<file path="config.mk">
export PLATFORM = asap7
export DESIGN_NAME = regfile_wr_arbiter
export DESIGN_NICKNAME = d
export VERILOG_FILES = /design/src/rtl/regfile_pkg.sv /design/src/rtl/regfile_wr_arbiter_rr_arb2.sv /design/src/rtl/regfile_wr_arbiter.sv
export SDC_FILE = /design/constraint.sdc
export NUM_CORES = 1
export LEC_CHECK = 0
export ABC_AREA = 1
export BUFFER_PORTS_ARGS = -buffer_cell BUFx2_ASAP7_75t_R
export CAP_MARGIN = 10
export CORE_MARGIN = 3
export CORE_UTILIZATION = 50
export CORNER = TC
export DETAILED_ROUTE_END_ITERATION = 16
export PLACE_DENSITY = 0.8
export REMOVE_ABC_BUFFERS = 1
export SYNTH_ARGS = -nofsm -noshare
export SYNTH_HDL_FRONTEND = slang
export SYNTH_HIERARCHICAL = 1
export SYNTH_MINIMUM_KEEP_SIZE = 0
export SYNTH_SLANG_ARGS = --single-unit
</file>
<file path="constraint.sdc">
# times in ps, capacitances in fF
create_clock -name clk -period 670 [get_ports clk]
set_clock_uncertainty 15 [all_clocks]
set_input_delay 0 -clock clk [delete_from_list [all_inputs] [get_ports clk]]
set_output_delay 0 -clock clk [all_outputs]
set_load 0.5 [all_outputs]
</file>
<file path="src/rtl/regfile_pkg.sv">
// regfile_pkg
// Shared constants for the register file write path.
//   REG_ADDR_W / REG_DATA_W : default register index and data widths
//   REG_ZERO                : hard-wired zero register index
//   WR_PORT_PIPE / WR_PORT_MC : requester index of the pipeline writeback
//                               port and of the multi-cycle unit port
package regfile_pkg;

    localparam int REG_ADDR_W = 5;
    localparam int REG_DATA_W = 32;
    localparam logic [REG_ADDR_W-1:0] REG_ZERO = 5'd0;

    localparam int WR_PORT_PIPE = 0;
    localparam int WR_PORT_MC   = 1;

endpackage

</file>
<file path="src/rtl/regfile_wr_arbiter_rr_arb2.sv">
// rr_arb2
// Two-requester round-robin arbiter with a combinational one-hot grant.
//   clk, rst : clock and asynchronous active-high reset
//   req[1:0] : request lines (bit WR_PORT_PIPE, bit WR_PORT_MC)
//   enable   : when low no grant is issued and the history holds
//   gnt[1:0] : one-hot grant, valid in the same cycle as req
// The history bit last_grant_r resets to 1 so requester 0 wins the first
// contention; it is updated to the winner on every grant.
module rr_arb2
    import regfile_pkg::*;
(
    input  logic       clk,
    input  logic       rst,
    input  logic [1:0] req,
    input  logic       enable,
    output logic [1:0] gnt
);

    logic       last_grant_r;
    logic [1:0] gnt_s;

    // Grant decode: a lone requester always wins, on contention the port that
    // did not win last time is served.
    always_comb begin
        gnt_s = 2'b00;
        if (enable) begin
            case (req)
                2'b01:   gnt_s = 2'b01;
                2'b10:   gnt_s = 2'b10;
                2'b11: begin
                    if (last_grant_r) begin
                        gnt_s = 2'b01;
                    end else begin
                        gnt_s = 2'b10;
                    end
                end
                default: gnt_s = 2'b00;
            endcase
        end else begin
            gnt_s = 2'b00;
        end
    end

    assign gnt = gnt_s;

    // History register: remembers the winner of the most recent grant.
    always_ff @(posedge clk or posedge rst) begin
        if (rst) begin
            last_grant_r <= 1'b1;
        end else if (gnt_s[WR_PORT_PIPE]) begin
            last_grant_r <= 1'b0;
        end else if (gnt_s[WR_PORT_MC]) begin
            last_grant_r <= 1'b1;
        end else begin
            last_grant_r <= last_grant_r;
        end
    end

endmodule

</file>
<file path="src/rtl/regfile_wr_arbiter.sv">
// regfile_wr_arbiter
// Shares the register file's single write port between the pipeline
// writeback (port 0) and the multi-cycle unit (port 1).
//   clk, rst          : clock, asynchronous active-high reset
//   freeze            : pipeline stall, blocks all new grants
//   pN_vld/pN_rdy     : valid/ready handshake, rdy is combinational
//   pN_addr/pN_data   : destination register and write data
//   rf_wr_en/addr/data: registered write controls, commit one edge after
//                       the accepting edge
//   pend_mask         : bit i set while a write to register i has been
//                       accepted but not yet committed
//   conflict_cnt      : (only with REGFILE_WR_ARB_STATS_EN defined) saturating
//                       count of unfrozen cycles with both ports valid
// Writes to register 0 are accepted but never drive rf_wr_en and never
// appear in pend_mask.
module regfile_wr_arbiter
    import regfile_pkg::*;
#(
    parameter int DATA_W = REG_DATA_W,
    parameter int ADDR_W = REG_ADDR_W
`ifdef REGFILE_WR_ARB_STATS_EN
    ,
    parameter int CNT_W  = 16
`endif
)
(
    input  logic                     clk,
    input  logic                     rst,
    input  logic                     freeze,
    input  logic                     p0_vld,
    output logic                     p0_rdy,
    input  logic [ADDR_W-1:0]        p0_addr,
    input  logic [DATA_W-1:0]        p0_data,
    input  logic                     p1_vld,
    output logic                     p1_rdy,
    input  logic [ADDR_W-1:0]        p1_addr,
    input  logic [DATA_W-1:0]        p1_data,
    output logic                     rf_wr_en,
    output logic [ADDR_W-1:0]        rf_wr_addr,
    output logic [DATA_W-1:0]        rf_wr_data,
    output logic [(2**ADDR_W)-1:0]   pend_mask
`ifdef REGFILE_WR_ARB_STATS_EN
    ,
    output logic [CNT_W-1:0]         conflict_cnt
`endif
);

    localparam int NREG = 2**ADDR_W;

    logic [1:0]        req_s;
    logic [1:0]        gnt_s;
    logic              xfer_s;
    logic [ADDR_W-1:0] sel_addr_s;
    logic [DATA_W-1:0] sel_data_s;
    logic              sel_nonzero_s;
    logic [NREG-1:0]   set_s;
    logic [NREG-1:0]   clr_s;
    logic [NREG-1:0]   pend_next_s;

    assign req_s = {p1_vld, p0_vld};

    rr_arb2 u_arb (
        .clk    (clk),
        .rst    (rst),
        .req    (req_s),
        .enable (~freeze),
        .gnt    (gnt_s)
    );

    assign p0_rdy = gnt_s[WR_PORT_PIPE];
    assign p1_rdy = gnt_s[WR_PORT_MC];
    assign xfer_s = |gnt_s;

    // Winning request mux; port 0 is the don't-care default when idle.
    always_comb begin
        sel_addr_s = p0_addr;
        sel_data_s = p0_data;
        if (gnt_s[WR_PORT_MC]) begin
            sel_addr_s = p1_addr;
            sel_data_s = p1_data;
        end else begin
            sel_addr_s = p0_addr;
            sel_data_s = p0_data;
        end
    end

    assign sel_nonzero_s = (sel_addr_s != ADDR_W'(REG_ZERO));

    // Scoreboard update: the commit clears its bit, a new accepted write sets
    // its bit, and set is applied last so it wins on the same register.
    always_comb begin
        set_s = {NREG{1'b0}};
        clr_s = {NREG{1'b0}};
        if (xfer_s && sel_nonzero_s) begin
            set_s = {{(NREG-1){1'b0}}, 1'b1} << sel_addr_s;
        end else begin
            set_s = {NREG{1'b0}};
        end
        if (rf_wr_en) begin
            clr_s = {{(NREG-1){1'b0}}, 1'b1} << rf_wr_addr;
        end else begin
            clr_s = {NREG{1'b0}};
        end
        pend_next_s = (pend_mask & ~clr_s) | set_s;
    end

    // Output stage: reloads every cycle; address and data hold when idle so
    // the register file inputs do not toggle needlessly.
    always_ff @(posedge clk or posedge rst) begin
        if (rst) begin
            rf_wr_en   <= 1'b0;
            rf_wr_addr <= {ADDR_W{1'b0}};
            rf_wr_data <= {DATA_W{1'b0}};
        end else if (xfer_s) begin
            rf_wr_en   <= sel_nonzero_s;
            rf_wr_addr <= sel_addr_s;
            rf_wr_data <= sel_data_s;
        end else begin
            rf_wr_en   <= 1'b0;
            rf_wr_addr <= rf_wr_addr;
            rf_wr_data <= rf_wr_data;
        end
    end

    // Pending-write scoreboard register consumed by the hazard unit.
    always_ff @(posedge clk or posedge rst) begin
        if (rst) begin
            pend_mask <= {NREG{1'b0}};
        end else begin
            pend_mask <= pend_next_s;
        end
    end

`ifdef REGFILE_WR_ARB_STATS_EN
    logic conflict_s;

    assign conflict_s = p0_vld & p1_vld & ~freeze;

    // Saturating contention counter; frozen cycles are not contention.
    always_ff @(posedge clk or posedge rst) begin
        if (rst) begin
            conflict_cnt <= {CNT_W{1'b0}};
        end else if (conflict_s && (conflict_cnt != {CNT_W{1'b1}})) begin
            conflict_cnt <= conflict_cnt + {{(CNT_W-1){1'b0}}, 1'b1};
        end else begin
            conflict_cnt <= conflict_cnt;
        end
    end
`endif

endmodule

</file>
==> summary.md <==
| Metric | Value |
|---|---|
| Fin util | 82.7% |
| DRC | 0 |
| Final Max Slew Viols | 0 |
| Vias in the first global route | 5147 |
| Chip Width | 16.6 µm |
| Clock Tree Root | BUFx2 |
| Hold Vio Cnt, Final | 0 |
| Synth cell types | 22 |
| Seq pwr share | 38.9% |
| #FFs+latches synth | 71 |
| Critical-path top delay cell | NOR2x1 |
| Gp weighted congestion | 0.565 |
| CTS Buf Count | 9 |
| 1st-iter DRT viols | 176 |
| Postcts setup bufs | 0 |
| Reg clk slew, reported paths | 37 ps |
| First-pass GRT wire length | 2.86 mm |
| Startpoint class of the critical path | register |
| Starting utilization of the core area | 52.0% |
| Hold Crit Class | input port to register |
| Area Overhead vs Synth | 58.9% |
| Non-Filler Instances | 923 |
| Period utilisation layout | 71.4% |
| GRT overflow | 0 |
| CP max stage delay | 108 ps |
| Worst setup EP type | register |
| Vias per inst | 6.89 |
| Post-route minimum period | 478 ps |
| Worst path most repeated cell | INVx1 |
| Share of flip-flops with an asynchronous set or reset | 100% |
| Worst path required time | 715 ps |
| Hpwl dp | 1.28 mm |
| Worst EP arrival | 523 ps |
| Syn avg cell area | 0.142 µm² |
| R2R Path End | pend_mask[6] |
| Status | finished clean |
| DIE AREA | 276 µm² |
| Worst-path maximum fanout | 39 |
| Final instance area | 89.4 µm² |
| Clock sink total | 71 |
| Synth cell count leaders | INVx1 (81), DFFASRHQNx1 (71), AND2x2 (38) |
| Core Rows | 38 |
| Dpl cells | 671 |
| Peak supply drop | 3190 µV |
| Setup tns final | 0 ps |
| GR Util All Layers | 8.12% |
| Register area share after synthesis | 47.9% |
| First-pass DRT Iterations | 4 |
| Routed wire length | 2.44 mm |
| CP cell instances | INVx1 -> AOI21x1 -> NOR2x1 -> INVx1 -> NAND2x2 -> OR2x2 -> OAI21x1 |
| Share of cells above drive strength 1 | 53.8% |
| Top cells by area, synth | DFFASRHQNx1 (48%), AO221x1 (8.3%), OAI21x1 (7.3%), INVx1 (6.3%), AND2x2 (5.9%) |
| Synth area leader | DFFASRHQNx1 |
| PwrDens | 5530 mW/mm² |
| Synth Instances | 395 |
| Switch Pwr | 176 µW |
| Longest Clk Path Bufs | 2 |
| Worst R2R Start | u_arb/last_grant_r |
| Final setup vio count | 0 |
| ANT cells | 0 |
| P_leak | 63.4 nW |
| Ports | 151 |
| Worst Max-Slew Pin Slew | 244 ps |
| Port buffer count | 150 |
| Die height | 16.6 µm |
| Flop-to-flop setup slack | 192 ps |
| Ys Warns | 33 |
| Htree depth | 3 |
| DR WL/cell | 2.64 µm |
| Internal power | 318 µW |
| Worst skew pair latency | 68 ps |
| Reg2Reg Depth | 7 |
| Relative slew slack | 23.7% |
| Clock share of power | 15.3% |
| Min Hold Slack | 2.43 ps |
| CTS tree | done |
| Pre-CTS setup slack | 236 ps |
| Count leader, synth | INVx1 |
| Setup WS post-layout | 192 ps |
| Largest net degree at the start of global routing | 71 |
| Logic pwr share | 45.9% |
| Hold Path Origin | p0_data[2] |
| Worst Hold End | rf_wr_data[2] |
| Ys flop type | DFFASRHQNx1 |
| Antenna-violating nets left | 0 |
| Nets | 924 |
| Hold Path Stages | 6 |
| Top cell type's share of synthesized area | 47.9% |
| Routed vias | 6362 |
| Total power draw | 494 µW |
| RSZ-0062 raised after global routing | no |
| Max cap viols | 0 |
| Switching part of the total | 35.6% |
| Max Freq | 2090 MHz |
| Core area | 108 µm² |
| Post-Syn Area | 56.2 µm² |
| Placed inst area | 70.6 µm² |
| Critical path class | register to register |
## power groups by stage
stage | logic, mW | clock network (mW) | registers, mW
3_5_place_dp | 0.173 | 0 | 0.193
3_3_place_gp | 0.171 | 0 | 0.193
6_report | 0.226 | 0.0755 | 0.192
4_1_cts | 0.199 | 0.0726 | 0.189
2_1_floorplan | 0.106 | 0 | 0.189
5_1_grt | 0.238 | 0.0785 | 0.194
## flip-flops by register name (all words and copies together), names as in the netlist
register            cells
pend_mask              32
rf_wr_data             32
u_arb/last_grant_r      1
rf_wr_en                1
rf_wr_addr              5
## repair_timing
action | 4_1_cts | 5_1_grt
endpoints found under the hold margin | 135 | 32
resized for setup | 0 | 0
hold buffers | 138 | 101
## worst max-delay path by stage
stage | startpoint | end | slack (ps) | cells after the start
6_report | u_arb/last_grant_r | pend_mask[6] | 192 | 7
5_1_grt | u_arb/last_grant_r | pend_mask[2] | 185 | 7
4_1_cts | u_arb/last_grant_r | pend_mask[6] | 228 | 7
3_5_place_dp | u_arb/last_grant_r | pend_mask[2] | 236 | 7
3_3_place_gp | u_arb/last_grant_r | pend_mask[6] | 245 | 7
2_1_floorplan | u_arb/last_grant_r | pend_mask[1] | 103 | 7
## critical path: cells and delay by family, from the launching register on
family                 cells  cell delay (ps)
AO/OA/AOI/OAI              2               34
buffers and inverters      2              107
flip-flops                 1               87
AND/OR/NAND/NOR            3              219
## metal layers
metal / routed length (µm) / global-route usage (%) / vias to the layer above
M7: 0 / 0 / -
M6: 0 / 0 / 0
M5: 114 / 2.71 / 0
M4: 629 / 8.72 / 102
M3: 1080 / 14.7 / 932
M2: 613 / 14.2 / 3205
M1: - / - / 2123
## cells by family (layout without fill, tap and decap cells)
family / after synthesis / count (layout) / share of synthesized area [%]
flops: 71 / 71 / 47.9
simple gates: 105 / 105 / 19.2
other cells: 2 / 71 / 0.156
buf+inv: 109 / 492 / 10.6
compound gates: 108 / 108 / 22.2
## cells in the final DEF, fill, tap and decap left out, drive strengths merged, types with 13 or more instances in the layout
cell type    n
AO21        36
AO221       32
INV         88
TIEHI       71
NAND2       20
AND4        16
DFFASRHQN   71
OAI21       35
NOR2        13
BUF        404
NAND3       15
AND2        39
## area by class of cell
| type | count | area, µm² |
|---|---|---|
| Clock buffer | 13 | 1.31 |
| Fill cell | 346 | 18.7 |
| Inverter | 88 | 3.99 |
| Multi-Input combinational cell | 213 | 23.3 |
| Sequential cell | 71 | 26.9 |
| Tap cell | 76 | 2.22 |
| Tie cell | 71 | 3.11 |
| Timing Repair Buffer | 391 | 28.5 |
Power figures use the tool's default switching activity.
